===== src/rtl/divide_sequencer_pkg.sv =====
// Shared definitions for the iterative divider: register value type, FSM states
// and the execute-stage operation codes that route work to the divider.
`timescale 1ns/1ps
package divide_sequencer_pkg;

  typedef logic [31:0] regval_t;

  typedef enum logic [1:0] {
    Idle  = 2'd0,
    Run   = 2'd1,
    Fixup = 2'd2,
    Done  = 2'd3
  } div_state_t;

  localparam logic [3:0] DivideSigned   = 4'd6;
  localparam logic [3:0] DivideUnsigned = 4'd7;

endpackage


===== src/rtl/divide_sequencer_step.sv =====
// One restoring-division step: shift {rem, quo} left, subtract the divisor
// magnitude when it fits and record the outcome in the quotient LSB.
`timescale 1ns/1ps
module divide_step #(
  parameter int WIDTH = 32
) (
  input  logic [WIDTH-1:0] rem,
  input  logic [WIDTH-1:0] quo,
  input  logic [WIDTH-1:0] divisor_mag,
  output logic [WIDTH-1:0] rem_next,
  output logic [WIDTH-1:0] quo_next
);

  // One extra bit: the shifted remainder can exceed WIDTH bits for large unsigned divisors.
  logic [WIDTH:0] partial;
  logic [WIDTH:0] divisor_wide;
  logic [WIDTH:0] difference;

  assign partial      = {rem, quo[WIDTH-1]};
  assign divisor_wide = {1'b0, divisor_mag};
  assign difference   = partial - divisor_wide;

  always_comb begin
    if (partial >= divisor_wide) begin
      rem_next = difference[WIDTH-1:0];
      quo_next = {quo[WIDTH-2:0], 1'b1};
    end else begin
      rem_next = partial[WIDTH-1:0];
      quo_next = {quo[WIDTH-2:0], 1'b0};
    end
  end

endmodule


===== src/rtl/divide_sequencer.sv =====
// Multi-cycle signed/unsigned divider for the execute stage: magnitude restoring
// division over WIDTH cycles, followed by a sign fixup and a one-cycle done pulse.
`timescale 1ns/1ps
module divide_sequencer
  import divide_sequencer_pkg::*;
#(
  parameter int WIDTH = $bits(regval_t)
) (
  input  logic             clock,
  input  logic             reset_n,
  input  logic             start,
  input  logic             is_signed,
  input  logic [WIDTH-1:0] dividend,
  input  logic [WIDTH-1:0] divisor,
  input  logic             abort,
  output logic             hold,
  output logic             busy,
  output logic             done,
  output logic [WIDTH-1:0] quotient,
  output logic [WIDTH-1:0] remainder
);

  localparam int CountWidth = (WIDTH > 1) ? $clog2(WIDTH) : 1;

  div_state_t state;
  div_state_t state_next;

  logic [WIDTH-1:0]      rem_q;
  logic [WIDTH-1:0]      quo_q;
  logic [WIDTH-1:0]      divisor_mag;
  logic [WIDTH-1:0]      rem_next;
  logic [WIDTH-1:0]      quo_next;
  logic [CountWidth-1:0] count;
  logic                  negate_q;
  logic                  negate_r;
  logic                  accept;

  function automatic logic [WIDTH-1:0] magnitude(input logic [WIDTH-1:0] value,
                                                 input logic             signed_op);
    return (signed_op && value[WIDTH-1]) ? -value : value;
  endfunction

  divide_step #(.WIDTH(WIDTH)) u_step (
    .rem         (rem_q),
    .quo         (quo_q),
    .divisor_mag (divisor_mag),
    .rem_next    (rem_next),
    .quo_next    (quo_next)
  );

  assign accept = (state == Idle) && start && !abort;
  assign hold   = reset_n && (accept || state == Run || state == Fixup);

  always_comb begin
    state_next = state;
    case (state)
      Idle:    if (accept) state_next = (divisor == '0) ? Done : Run;
      Run:     if (abort) state_next = Idle;
               else if (count == '0) state_next = Fixup;
      Fixup:   state_next = abort ? Idle : Done;
      Done:    state_next = Idle;
      default: state_next = Idle;
    endcase
  end

  // busy and done are registered views of the next state, so an abort suppresses both.
  always_ff @(posedge clock or negedge reset_n) begin
    if (!reset_n) begin
      state       <= Idle;
      busy        <= 1'b0;
      done        <= 1'b0;
      quotient    <= '0;
      remainder   <= '0;
      rem_q       <= '0;
      quo_q       <= '0;
      divisor_mag <= '0;
      count       <= '0;
      negate_q    <= 1'b0;
      negate_r    <= 1'b0;
    end else begin
      state <= state_next;
      busy  <= (state_next == Run) || (state_next == Fixup);
      done  <= (state_next == Done);
      case (state)
        Idle: begin
          if (accept) begin
            if (divisor == '0) begin
              quotient  <= '1;
              remainder <= dividend;
            end else begin
              rem_q       <= '0;
              quo_q       <= magnitude(dividend, is_signed);
              divisor_mag <= magnitude(divisor, is_signed);
              negate_q    <= is_signed && (dividend[WIDTH-1] ^ divisor[WIDTH-1]);
              negate_r    <= is_signed && dividend[WIDTH-1];
              count       <= CountWidth'(WIDTH - 1);
            end
          end
        end
        Run: begin
          if (!abort) begin
            rem_q <= rem_next;
            quo_q <= quo_next;
            count <= count - CountWidth'(1);
          end
        end
        Fixup: begin
          if (!abort) begin
            quotient  <= negate_q ? -quo_q : quo_q;
            remainder <= negate_r ? -rem_q : rem_q;
          end
        end
        default: ;
      endcase
    end
  end

endmodule


===== config.mk =====
export PLATFORM = asap7
export DESIGN_NAME = divide_sequencer
export DESIGN_NICKNAME = d
export VERILOG_FILES = /design/src/rtl/divide_sequencer_pkg.sv /design/src/rtl/divide_sequencer_step.sv /design/src/rtl/divide_sequencer.sv
export SDC_FILE = /design/constraint.sdc
export NUM_CORES = 1
export LEC_CHECK = 0
export ABC_CLOCK_PERIOD_IN_PS = 630
export BUFFER_PORTS_ARGS = -buffer_cell BUFx4_ASAP7_75t_R
export CAP_MARGIN = 20
export CORE_MARGIN = 1
export CORE_UTILIZATION = 55
export CORNER = WC
export DETAILED_ROUTE_END_ITERATION = 10
export PLACE_DENSITY = 0.79
export RECOVER_POWER = 25
export SLEW_MARGIN = 25
export SYNTH_ARGS = -nofsm -noshare
export SYNTH_HDL_FRONTEND = slang
export SYNTH_SLANG_ARGS = --single-unit

===== constraint.sdc =====
# times in ps, capacitances in fF
create_clock -name clock -period 630 [get_ports clock]
set_clock_uncertainty 15 [all_clocks]
set_input_delay 63 -clock clock [delete_from_list [all_inputs] [get_ports clock]]
set_output_delay 63 -clock clock [all_outputs]
set_load 5 [all_outputs]

===== asap7_excerpts/config.mk =====
# Excerpt of asap7/config.mk
# A value set with ?= is a default, which the design's own settings replace.
export DONT_USE_CELLS          = *x1p*_ASAP7* *xp*_ASAP7*
export DONT_USE_CELLS          += SDF* ICG*
export PLACE_DENSITY ?= 0.60
export MIN_ROUTING_LAYER       ?= M2
export MIN_CLK_ROUTING_LAYER   ?= M4
export MAX_ROUTING_LAYER       ?= M7

===== asap7_excerpts/tech.lef =====
# Excerpt of asap7/lef/asap7_tech_1x_201209.lef
LAYER M1
  TYPE ROUTING ;
  DIRECTION VERTICAL ;
  PITCH 0.036 ;
  WIDTH 0.018 ;
END M1
LAYER M2
  TYPE ROUTING ;
  DIRECTION HORIZONTAL ;
  WIDTH 0.018 ;
  PITCH 0.045 0.036 ;
END M2
LAYER M3
  TYPE ROUTING ;
  DIRECTION VERTICAL ;
  PITCH 0.036 ;
  WIDTH 0.018 ;
END M3
LAYER M4
  TYPE ROUTING ;
  DIRECTION HORIZONTAL ;
  PITCH 0.048 ;
  WIDTH 0.024 ;
END M4
LAYER M5
  TYPE ROUTING ;
  DIRECTION VERTICAL ;
  PITCH 0.048 ;
  WIDTH 0.024 ;
END M5
LAYER M6
  TYPE ROUTING ;
  DIRECTION HORIZONTAL ;
  PITCH 0.064 ;
  WIDTH 0.032 ;
END M6
LAYER M7
  TYPE ROUTING ;
  DIRECTION VERTICAL ;
  PITCH 0.064 ;
  WIDTH 0.032 ;
  TYPE ROUTING ;
  DIRECTION VERTICAL ;
END M7
# Excerpt of asap7/lef/asap7sc7p5t_28_R_1x_220121a.lef
SITE asap7sc7p5t
  CLASS CORE ;
  SIZE 0.054 BY 0.270 ;
END asap7sc7p5t

===== asap7_excerpts/setRC.tcl =====
# Excerpt of asap7/setRC.tcl
# kohm/um and fF/um, for estimates until the routed wires are extracted.
set_layer_rc -layer M2 -resistance 4.62311E-02 -capacitance 1.84542E-01
set_layer_rc -layer M3 -resistance 3.63251E-02 -capacitance 1.53955E-01
set_layer_rc -layer M4 -resistance 2.03083E-02 -capacitance 1.89434E-01
set_layer_rc -layer M5 -resistance 1.93005E-02 -capacitance 1.71593E-01
set_layer_rc -layer M6 -resistance 1.18619E-02 -capacitance 1.76146E-01
set_layer_rc -layer M7 -resistance 1.25311E-02 -capacitance 1.47030E-01
set_wire_rc -signal -resistance 3.23151E-02 -capacitance 1.73323E-01
set_wire_rc -clock -resistance 5.13971E-02 -capacitance 1.44549E-01

===== asap7_excerpts/cells.lib =====
/* An excerpt, not the whole library; the values are those that the flow read. Cells: for some kinds
   of gate, the type with the most total area after synthesis of run 1. It also covers part of the
   worst setup path after synthesis of run 1. Some of that path's arcs have their delay table, with
   only the index points near the path's slews and loads. Of an arc's conditions, only those that
   set its delay on the path are kept. The other tables are samples, cut to their first index
   points. All files have the units and conditions of the first. Everything else is left out. */
/* asap7/lib/NLDM/asap7sc7p5t_AO_RVT_SS_nldm_211120.lib.gz */
library (asap7sc7p5t_AO_RVT_SS_nldm_211120) {
  delay_model : table_lookup;
  capacitive_load_unit (1,ff);
  leakage_power_unit : "1pW";
  time_unit : "1ps";
  voltage_unit : "1V";
  nom_temperature : 100;
  nom_voltage : 0.63;
  operating_conditions (PVT_0P63V_100C) {
    process : 1;
    temperature : 100;
    voltage : 0.63;
  }
  lu_table_template (delay_template_7x7_x1) {
    variable_1 : input_net_transition;
    variable_2 : total_output_net_capacitance;
  }
  cell (AO21x1_ASAP7_75t_R) {
    area : 0.08748;
    pin (Y) {
      direction : output;
      function : "(A1 * A2) + (B)";
      timing () {
        related_pin : "A1";
        timing_sense : positive_unate;
        timing_type : combinational;
        cell_rise (delay_template_7x7_x1) {
          index_1 ("20, 40, 80");
          index_2 ("0.72, 1.44");
          values ( \
            "28.2136, 33.4025", \
            "32.5675, 37.8214", \
            "39.0299, 44.3527" \
          );
        }
      }
    }
    pin (A1) {
      direction : input;
      capacitance : 0.514506;
      rise_capacitance : 0.514506;
      fall_capacitance : 0.50706;
    }
    pin (A2) {
      direction : input;
      capacitance : 0.528252;
      rise_capacitance : 0.528014;
      fall_capacitance : 0.528252;
    }
    pin (B) {
      direction : input;
      capacitance : 0.529141;
      rise_capacitance : 0.525341;
      fall_capacitance : 0.529141;
    }
  }
}
/* asap7/lib/NLDM/asap7sc7p5t_SEQ_RVT_SS_nldm_220123.lib */
library (asap7sc7p5t_SEQ_RVT_SS_nldm_220123) {
  lu_table_template (delay_template_7x7) {
    variable_1 : input_net_transition;
    variable_2 : total_output_net_capacitance;
  }
  power_lut_template (passive_power_template_7x1) {
    variable_1 : input_transition_time;
  }
  cell (DFFASRHQNx1_ASAP7_75t_R) {
    area : 0.37908;
    leakage_power () {
      value : 4004.39;
    }
    pin (QN) {
      direction : output;
      function : "IQN";
      timing () {
        related_pin : "CLK";
        timing_sense : non_unate;
        timing_type : rising_edge;
        cell_rise (delay_template_7x7) {
          index_1 ("5, 10, 20");
          index_2 ("2.88, 5.76, 11.52");
          values ( \
            "97.0244, 119.339, 158.132", \
            "98.8772, 121.191, 159.987", \
            "102.605, 124.919, 163.711" \
          );
        }
      }
    }
    pin (CLK) {
      direction : input;
      capacitance : 0.433982;
      rise_capacitance : 0.433982;
      fall_capacitance : 0.433396;
      internal_power () {
        when : "(!D * !RESETN * !SETN * !QN)";
        rise_power (passive_power_template_7x1) {
          index_1 ("5, 10");
          values ( \
            "0.212268, 0.210696" \
          );
        }
      }
    }
    pin (D) {
      direction : input;
      capacitance : 0.527811;
      rise_capacitance : 0.527811;
      fall_capacitance : 0.521693;
    }
    pin (RESETN) {
      direction : input;
      capacitance : 0.704025;
      rise_capacitance : 0.704025;
      fall_capacitance : 0.701066;
    }
    pin (SETN) {
      direction : input;
      capacitance : 1.02641;
      rise_capacitance : 1.02641;
      fall_capacitance : 1.0259;
    }
    ff (IQN,IQNN) {
      clear : "!SETN";
      clocked_on : "CLK";
      next_state : "!D";
      preset : "!RESETN";
    }
  }
}
/* asap7/lib/NLDM/asap7sc7p5t_SIMPLE_RVT_SS_nldm_211120.lib.gz */
library (asap7sc7p5t_SIMPLE_RVT_SS_nldm_211120) {
  lu_table_template (delay_template_7x7_x1) {
    variable_1 : input_net_transition;
    variable_2 : total_output_net_capacitance;
  }
  power_lut_template (power_template_7x7_x1) {
    variable_1 : input_transition_time;
    variable_2 : total_output_net_capacitance;
  }
  cell (AND4x1_ASAP7_75t_R) {
    area : 0.10206;
    pin (Y) {
      direction : output;
      function : "(A * B * C * D)";
      timing () {
        related_pin : "C";
        timing_sense : positive_unate;
        timing_type : combinational;
        cell_rise (delay_template_7x7_x1) {
          index_1 ("40, 80");
          index_2 ("1.44, 2.88");
          values ( \
            "56.3401, 67.2773", \
            "63.245, 74.4758" \
          );
        }
      }
    }
    pin (A) {
      direction : input;
      capacitance : 0.553061;
      rise_capacitance : 0.552403;
      fall_capacitance : 0.553061;
    }
    pin (B) {
      direction : input;
      capacitance : 0.510941;
      rise_capacitance : 0.510941;
      fall_capacitance : 0.502132;
    }
    pin (C) {
      direction : input;
      capacitance : 0.507309;
      rise_capacitance : 0.507309;
      fall_capacitance : 0.496968;
    }
    pin (D) {
      direction : input;
      capacitance : 0.526481;
      rise_capacitance : 0.526481;
      fall_capacitance : 0.514802;
    }
  }
  cell (NAND2x1_ASAP7_75t_R) {
    area : 0.08748;
    leakage_power () {
      value : 1019.9;
    }
    pin (Y) {
      direction : output;
      function : "(!A) + (!B)";
    }
    pin (A) {
      direction : input;
      capacitance : 0.924899;
      rise_capacitance : 0.924899;
      fall_capacitance : 0.89242;
    }
    pin (B) {
      direction : input;
      capacitance : 0.924444;
      rise_capacitance : 0.924352;
      fall_capacitance : 0.924444;
    }
  }
  cell (XNOR2x2_ASAP7_75t_R) {
    area : 0.16038;
    leakage_power () {
      value : 3279.96;
    }
    pin (Y) {
      direction : output;
      function : "(A * B) + (!A * !B)";
      timing () {
        related_pin : "B";
        timing_sense : negative_unate;
        timing_type : combinational;
        when : "!A";
        cell_fall (delay_template_7x7_x1) {
          index_1 ("20, 40");
          index_2 ("1.44, 2.88");
          values ( \
            "55.9515, 61.5495", \
            "61.3654, 66.9726" \
          );
        }
      }
      internal_power () {
        related_pin : "B";
        when : "!A";
        rise_power (power_template_7x7_x1) {
          index_1 ("5, 10");
          index_2 ("1.44, 2.88");
          values ( \
            "0.379542, 0.384957", \
            "0.376069, 0.38137" \
          );
        }
      }
    }
    pin (A) {
      direction : input;
      capacitance : 0.902191;
      rise_capacitance : 0.901377;
      fall_capacitance : 0.902191;
    }
    pin (B) {
      direction : input;
      capacitance : 0.858791;
      rise_capacitance : 0.858791;
      fall_capacitance : 0.773648;
    }
  }
}

# Word level (Yosys, flattened, before mapping)

Index checks and enable logic that the tools add are counted.

Register bits: 171
Input port bits: 69
Output and inout port bits: 67

Add/sub/neg operators: 6
Order comparisons: 1
Eq/ne operators: 11
Muxes and demuxes: 32
Bitwise logic cells: 2
Reductions and logical operators: 18

Operators with widths:

| cell                | count |
|---|---|
| $mux 32             | 17 |
| $pmux 32 s2         | 4 |
| $neg 32->32         | 4 |
| $ge 33x32->1        | 1 |
| $logic_not 32->1    | 1 |
| $sub 32x32->32      | 1 |
| $mux 5              | 3 |
| $mux 2              | 5 |
| $pmux 5 s2          | 1 |
| $eq 2x2->1 const B  | 4 |
| $ne 2x2->1 const B  | 4 |
| $pmux 2 s4          | 1 |
| $reduce_and 4->1    | 2 |
| $logic_and 1x1->1   | 6 |
| $logic_not 5->1     | 1 |
| $sub 5x1->5 const B | 1 |
| $eq 2x1->1 const B  | 2 |
| $reduce_bool 2->1   | 2 |
| $logic_or 1x1->1    | 3 |
| $reduce_and 3->1    | 1 |
| $logic_not 2->1     | 1 |
| $ne 2x1->1 const B  | 1 |
| $logic_not 1->1     | 1 |
| $mux 1              | 1 |
| 2 further kinds     | 2 |

# Depth between registers and ports, before layout

Gate-level depths: netlist of run 1.

Depth in word-level cells: 7
Gate-level depth with buffers: 13

# Cells and area by module

From an unflattened synthesis of run 1, not the netlist that was laid out.

Cells, all modules: 1742
Area total of the unflattened synthesis: 218.540 um2

Modules (own cells, without submodules):

| module           | times used | cells each | area an instance (um2) | sequential area each (um2) |
|---|---|---|---|---|
| divide_sequencer | 1          | 1267       | 168.268                | 64.823 |
| divide_step      | 1          | 475        | 50.272                 | 0.000 |

# Worst setup path before layout of run 1

No wires, ideal clock.

Path type: reg2reg
Start: reg quo_q[0]
End: reg quotient[31]
Arrival: 647.6 ps
Setup slack: -44.8 ps
Stages on the path, launching flop included: 10
Buffers on the path: 0
Clock period less this slack: 674.8 ps
Cell sequence: DFFASRHQNx1 > AND5x1 > AND5x1 > AND4x1 > AND5x1 > AND5x1 > AO21x1 > XNOR2x2 > OR3x1 > OA21x2

Longest elaborated chain between the ends: 4

Ends and longest elaborated chain:

| what                   | line                    | text |
|---|---|---|
| from (decl)            | divide_sequencer.sv:29  | `logic [WIDTH-1:0] quo_q;` |
| from (signal assigned) | divide_sequencer.sv:92  | `quo_q <= magnitude(dividend, is_signed);` |
| from (signal assigned) | divide_sequencer.sv:103 | `quo_q <= quo_next;` |
| $neg 32->32            | divide_sequencer.sv:109 | `quotient <= negate_q ? -quo_q : quo_q;` |
| $mux 32                | divide_sequencer.sv:109 |  |
| $mux 32                | divide_sequencer.sv:108 | `if (!abort) begin` |
| $pmux 32 s2            | divide_sequencer.sv:84  | `case (state)` |
| to (signal assigned)   | divide_sequencer.sv:109 |  |
| to (decl)              | divide_sequencer.sv:19  | `output logic [WIDTH-1:0] quotient,` |

No other way between the ends. The select of a mux whose other input is x is not followed.
A chain may end at the register's enable or synchronous reset.

# Worst setup path after layout of run 1

Start: reg rem_q[0]
End: reg rem_q[24]

Longest elaborated chain between the ends: 4
Elaborated cells on any way between the ends: 5
Those cells by class: add/sub (1); order compare (1); mux (3)

Ends and longest elaborated chain:

| what                                                  | line                                                     | text |
|---|---|---|
| from (decl)                                           | divide_sequencer.sv:28                                   | `logic [WIDTH-1:0] rem_q;` |
| from (signal assigned)                                | divide_sequencer.sv:102                                  | `rem_q <= rem_next;` |
| $sub 32x32->32 / $ge 33x32->1 (equally long branches) | divide_sequencer_step.sv:21, divide_sequencer_step.sv:24 |  |
| $mux 32 (*)                                           | divide_sequencer_step.sv:24                              | `if (partial >= divisor_wide) begin` |
| $mux 32 (*)                                           | divide_sequencer.sv:101                                  | `if (!abort) begin` |
| $pmux 32 s2 (*)                                       | divide_sequencer.sv:84                                   |  |

Mark *: on every way between the ends. The rest lies on a longest branch, timed or not. The select of a mux whose other input is x is not followed.

# Cells and area after synthesis of run 1, for the excerpt's cell types

Cells by type:

| cell                          | count | area (um2) |
|---|---|---|
| DFFASRHQNx1                   | 171   | 64.823 |
| XNOR2x2                       | 121   | 19.406 |
| NAND2x1                       | 126   | 11.022 |
| AO21x1                        | 113   | 9.885 |
| AND4x1                        | 22    | 2.245 |
| types not in the excerpt (39) | 1013  | 99.669 |
| all cells                     | 1566  | 207.051 |

# Slew, load and delay along the worst setup path after synthesis of run 1

No wires, ideal clock.

Path type: reg2reg
Launch clock arrival: 0.0 ps

Arc by arc:

| cell        | arc     | edges      | slew at the input (ps) | load capacitance (fF) | cell delay (ps) | arrival at the output (ps) |
|---|---|---|---|---|---|---|
| DFFASRHQNx1 | CLK->QN | rise->rise | 0.0                    | 4.47                  | 107.5           | 107.5 |
| AND5x1      | A->Y    | rise->rise | 83.5                   | 2.46                  | 82.0            | 189.5 |
| AND5x1      | E->Y    | rise->rise | 50.5                   | 2.03                  | 75.1            | 264.6 |
| AND4x1      | C->Y    | rise->rise | 44.4                   | 1.92                  | 60.7            | 325.3 |
| AND5x1      | D->Y    | rise->rise | 40.8                   | 2.51                  | 76.7            | 402.1 |
| AND5x1      | E->Y    | rise->rise | 50.6                   | 3.58                  | 85.3            | 487.3 |
| AO21x1      | A1->Y   | rise->rise | 65.7                   | 0.86                  | 37.7            | 525.1 |
| XNOR2x2     | B->Y    | rise->fall | 20.5                   | 0.51                  | 52.5            | 577.5 |
| OR3x1       | C->Y    | fall->fall | 14.4                   | 0.53                  | 43.7            | 621.2 |
| OA21x2      | B->Y    | fall->fall | 17.0                   | 0.52                  | 26.4            | 647.6 |

Arrival: 647.6 ps
Required time: 602.8 ps
Setup slack: -44.8 ps

==> results of run 1 <==
-- kinds of logic after synthesis --
family                   share of synthesized area [%]
buffers and inverters                             6.68
other                                           0.0211
AND/OR/NAND/NOR                                   22.7
AO/OA/AOI/OAI                                     25.3
flip-flops                                        31.3
XOR/XNOR                                          13.3
adder cells (fa/ha/maj)                          0.732
-- worst max-delay path, stage by stage (launching register included) --
cell and delay, ps:
DFFASRHQNx1 100, INVx1 29, BUFx3 36, FAx1 41
INVx1 23, MAJx2 42, MAJx2 42, AO21x1 44
AO211x2 45, AO221x1 50, XOR2x2 53, AND5x1 57
AO221x1 35
-- layer usage --
metal  routed length, um  global-route usage (%)
M7                     0                       0
M6                     0                       0
M5                   129                    3.00
M4                   618                    2.90
M3                  2660                    28.8
M2                  1630                    29.2
-- state kept, by name, indices dropped and copies added, names as in the netlist, 2 cells and up --
signal	cells
count	5
divisor_mag	32
quo_q	32
quotient	32
rem_q	32
remainder	32
state	2
-- worst min path at each step --
stage,start,end,slack (ps)
floorplan,reset_n,busy,20
finish,divisor[6],divisor_mag[6],8
detailed placement,quotient[9],quotient[9],69
global placement,quotient[17],quotient[17],68
CTS,divisor[30],divisor_mag[30],0.8
global route,divisor[6],divisor_mag[6],0.9
-- cells in the final DEF, fill, tap and decap left out, drive strengths merged, types with 72 or more instances in the layout --
| cell type | Yosys | final |
|---|---|---|
| AND2 | 84 | 84 |
| XNOR2 | 123 | 123 |
| DFFASRHQN | 171 | 171 |
| TIEHI | 1 | 171 |
| AO21 | 113 | 113 |
| NAND2 | 126 | 126 |
| OR3 | 82 | 82 |
| AOI21 | 72 | 72 |
| INV | 130 | 142 |
| BUF | 109 | 492 |
| OA211 | 77 | 77 |
| OA21 | 100 | 100 |
| AND3 | 77 | 77 |
-- repair_timing --
item	CTS	global route
setup buffers	6	22
setup endpoints to repair	20	32
cloned	0	3
endpoints found under the hold margin	92	4
pin swaps	18	50
hold buffers	40	3
-- layout make-up --
cell class                      count  area (um2)
Sequential cell                   171        64.8
Tap cell                          142        4.14
Fill cell                        1870         112
Clock inverter                     12        1.08
Timing Repair Buffer              472        40.8
Multi-Input combinational cell   1155         130
Clock buffer                       20        3.85
Inverter                          130        5.77
Tie cell                          171        7.48
-- per-stage QoR --
step	std cells	utilization [%]	setup slack [ps]	area (um2)	TNS, ps
after floorplan	1736	-	-3.95	216	-11.5
final	2273	69.7	-18.5	258	-42.5
after global routing	2273	69.7	-20.8	258	-122
after detailed placement	2169	66.5	-36.9	246	-682
after global placement	2169	66.5	-27.1	246	-383
after CTS	2246	68.8	-11.6	255	-27.1
-- power breakdown --
group	leakage (nW)	switching, W	internal (W)
registers	431	0.0000383	0.000264
logic	2470	0.000315	0.000365
clock network	96.7	0.000101	0.000107
total	3000	0.000454	0.000737
-- synthesized netlist by cell type, drive strengths merged, types with 13 or more instances --
cell | instances | area (um2)
BUF | 109 | 8.12
AO21 | 113 | 9.89
DFFASRHQN | 171 | 64.8
OA211 | 77 | 8.98
AND4 | 22 | 2.25
AOI22 | 13 | 1.90
INV | 130 | 5.70
AO32 | 15 | 1.75
AND3 | 77 | 6.74
OR2 | 28 | 2.45
OAI21 | 21 | 2.45
AOI21 | 72 | 8.40
AND2 | 84 | 7.41
NAND2 | 126 | 11.0
OA21 | 100 | 10.2
AO221 | 22 | 3.21
OR4 | 20 | 2.07
OR3 | 82 | 7.17
NOR2 | 28 | 2.45
XNOR2 | 123 | 19.8
AND5 | 26 | 3.03
XOR2 | 48 | 7.70
==> flow_summary.ini, run 1 <==
[run_status]
outcome = finished, violations left
violated_checks = max-slew violations, negative setup slack

[placement]
globalplace.congestion = 0.619
io_buffer_count = 135
place.detailed.hpwl_um = 4010

[logic_synthesis]
synth.ff_latch_count = 171
synthCells = 1566
synthDistinctLibCells = 44
async_flop_share_pct = 100
synth_warnings = 1
post_synth_instance_area_um2 = 207
ys_dominant_reg_cell = DFFASRHQNx1
post_synth.cell_area_avg_um2 = 0.132
synth_sequential_area_ratio_pct = 31.3

[setup_path]
crit_path_start_kind = flop
timing.reg2reg.setup_slack_ps = -18
crit_path_end = rem_q[24]
crit_path_end_kind = flop
worst_path_arrival_time_ps = 730
crit-reg2reg-launch = rem_q[0]
rr_worst_depth = 12
cp_max_fanout = 3
worstReg2RegEnd = rem_q[24]
setup.worst_path.start = rem_q[0]
worst-endpoint-required_ps = 712
crit_type = flop to flop

[die]
fp-row-count = 71
floorplan.io_pins = 136
chipHeight_um = 21.4
initial_utilization_pct = 55.9
design.die.area_um2 = 458
die_width_um = 21.4
core_area_um2 = 371

[clocking]
htree_num_levels = 4
cts.reportedPaths.clkPinSlew_ps = 26
tritoncts = done
worst_skew_pair.late_latency_ps = 134
cts.sinks = 171
cts_max_path_buffers = 2
root_driver = BUFx4
cts_made_buffers = 17

[global_route]
grt.total_usage_pct = 13.2
first_global_vias = 15200
global_route_wire_length_before_repair_um = 7740
grt_max_degree = 70
grt-ovfl-total = 0

[layout]
diodes = 0
area_delta_synth_final_pct = 24.7
final_layout_size_suffix_gt1_share_pct = 47.6
nNetsFinal = 2188

[routing]
drt_iter0_drc = 440
remaining_drcs = 0
post_drt_via_cell_ratio = 7.53
drt_wl_total_um = 5030
via_count_of_the_routed_design = 17100
detailedRoute.firstPassIterationCount = 4
route.antenna.remaining_nets = 0
wl_per_cell_um = 2.21

[sta]
final-max-slew-violation-count = 174
setup_ws_ps = -18.5
number_of_hold_slack_violations_in_the_final_timing_report = 0
setup-violations-final = 5
layout_min_cycle_time_ps = 648
tightest_slew_margin_relative_to_the_limit_pct = -53.4
final.period_utilization_pct = 103
worst_pin_slew_ps = 491
setup_repair_after_global_routing_missed_its_margin = true
max_freq_ghz = 1.54
holdWs_ps = 7.58

[job]
max_cap_viol_count = 0

[power_and_ir_drop]
powerDensity_nw_per_um2 = 4620
power.static_leakage_nw = 3000
post-layout-total-power_w = 0.00119
worst_ir_drop_vdd_mv = 2.06

[hold_path]
hold_class = input pin to flop
min_delay_path_depth = 4
(Power assumes the default switching activity.)
==> inputs of run 2 (changes only) <==
--- a/config.mk
+++ b/config.mk
@@ -13,7 +13,6 @@
 export CORNER = WC
 export DETAILED_ROUTE_END_ITERATION = 10
 export PLACE_DENSITY = 0.79
-export RECOVER_POWER = 25
 export SLEW_MARGIN = 25
 export SYNTH_ARGS = -nofsm -noshare
 export SYNTH_HDL_FRONTEND = slang
==> flow_summary.ini, run 2 (synthesis gave the netlist of run 1 again) <==
[layout]
final_layout_size_suffix_gt1_share_pct = 47.6
final_cell_mix = BUFx2 (274), DFFASRHQNx1 (171), TIEHIx1 (171)
num-fill-cells = 1868
area_delta_synth_final_pct = 24.9
mostFrequentLayoutCell = BUFx2
diodes = 0
utilization_pct = 69.8
nNetsFinal = 2188
area_of_the_multi_input_gates_um2 = 130
stdcell_count = 2273
final_std_cell_area_no_fill_um2 = 259
layout.area.seq_um2 = 64.8

[clocking]
cts.sinks = 171
root_driver = BUFx4
tritoncts = done
cts_made_buffers = 17
worst_skew_pair.late_latency_ps = 133
cts_max_path_buffers = 2
cts.reportedPaths.clkPinSlew_ps = 26
htree_num_levels = 4

[power_and_ir_drop]
worst_ir_drop_vdd_mv = 2.05
power.static_leakage_nw = 3010
powerDensity_nw_per_um2 = 4620

[placement]
place_area_um2 = 246
pre_cts_ws_ps = -36.9
globalplace.congestion = 0.619
io_buffer_count = 135
place.detailed.hpwl_um = 4010
numPlacedInstances = 2169

[sta]
worst_pin_slew_ps = 220
holdWs_ps = 7.22
final.period_utilization_pct = 103
max_freq_ghz = 1.55
setup-violations-final = 5
tightest_slew_margin_relative_to_the_limit_pct = 31.4
setup_ws_ps = -17.1
final-max-slew-violation-count = 0
layout_min_cycle_time_ps = 647
number_of_hold_slack_violations_in_the_final_timing_report = 0
setup_repair_after_global_routing_missed_its_margin = true

[routing]
via_count_of_the_routed_design = 17000
detailedRoute.firstPassIterationCount = 4
drt_iter0_drc = 400
post_drt_via_cell_ratio = 7.49
wl_per_cell_um = 2.22
remaining_drcs = 0
drt_wl_total_um = 5040
route.antenna.remaining_nets = 0

[die]
core_area_um2 = 371
chipHeight_um = 21.4
floorplan.io_pins = 136
die_width_um = 21.4
fp-row-count = 71
design.die.area_um2 = 458
initial_utilization_pct = 55.9

[setup_path]
worst-endpoint-required_ps = 712
crit_path_end_kind = flop
cp_max_fanout = 3
crit_path_start_kind = flop
timing.reg2reg.setup_slack_ps = -17
crit_type = flop to flop
worst_path_arrival_time_ps = 729

[run_status]
violated_checks = negative setup slack
outcome = finished, violations left

[job]
max_cap_viol_count = 0

[global_route]
first_global_vias = 15200
grt_max_degree = 70
grt.total_usage_pct = 13.2
grt-ovfl-total = 0
global_route_wire_length_before_repair_um = 7740

[hold_path]
hold_class = input pin to flop
run 2: changes by cell type in the layout (fill, tap and decap cells not counted):
cell    before  now
BUFx6f      24   26
BUFx2      278  274
BUFx5        1    2
BUFx8        0    1
run 2: what timing repair did:
item	4_1_cts	5_1_grt
hold endpoints to repair	92	4
hold buffers	40	3
cloned	0	3
setup buffers	6	22
endpoints found under the setup margin	20	32
pin swaps	18	50
run 2: through the flow:
stage / power (W) / TNS (ps)
6_report: 0.00119 / -34.9
5_1_grt: 0.00123 / -122
4_1_cts: 0.00116 / -27.1
3_5_place_dp: 0.000941 / -682
3_3_place_gp: 0.000932 / -383
2_1_floorplan: 0.000788 / -11.5
run 2: path summary, 6_finish.rpt:
path | cells past startpoint | endpoint | startpoint
setup / recovery | 12 | rem_q[24] | rem_q[0]
hold / removal | 4 | divisor_mag[6] | divisor[6]
setup reg to reg | 12 | rem_q[24] | rem_q[0]
hold reg to reg | 1 | remainder[24] | remainder[24]
max in group asynchronous | 5 | divisor_mag[27] | reset_n
min in group asynchronous | 5 | quo_q[8] | reset_n
run 2: cell type report:
cell class                      count  share of cell area (%)
Clock buffer                       20                    1.49
Multi-Input combinational cell   1155                    50.4
Inverter                          130                    2.23
Sequential cell                   171                    25.1
Clock inverter                     12                   0.417
Timing Repair Buffer              472                    15.9
Tie cell                          171                    2.89
Tap cell                          142                    1.60
run 2: routing by layer:
| metal | vias to the layer above | track usage, % | share of wire (%) | routed length (um) |
|---|---|---|---|---|
| M1 | 6416 | - | - | - |
| M2 | 9284 | 29.2 | 32 | 1610 |
| M3 | 1194 | 28.8 | 53 | 2660 |
| M4 | 123 | 2.90 | 13 | 641 |
| M5 | 2 | 3.00 | 2.6 | 129 |
| M6 | 0 | 0 | 0.060 | 3 |
| M7 | - | 0 | 0 | 0 |
run 2: critical path: stages (launching register included):
cell and delay [ps]:
DFFASRHQNx1 100, INVx1 29, BUFx3 35, FAx1 41, INVx1 23, MAJx2 42
MAJx2 42, AO21x1 43, AO211x2 46, AO221x1 50, XOR2x2 53, AND5x1 57
AO221x1 34
run 2: power breakdown:
| part | total [W] | switching [W] | internal, W |
|---|---|---|---|
| Clock | 0.000208 | 0.000101 | 0.000107 |
| Sequential | 0.000303 | 0.0000383 | 0.000264 |
| Combinational | 0.000683 | 0.000315 | 0.000365 |
| Total | 0.00119 | 0.000454 | 0.000737 |
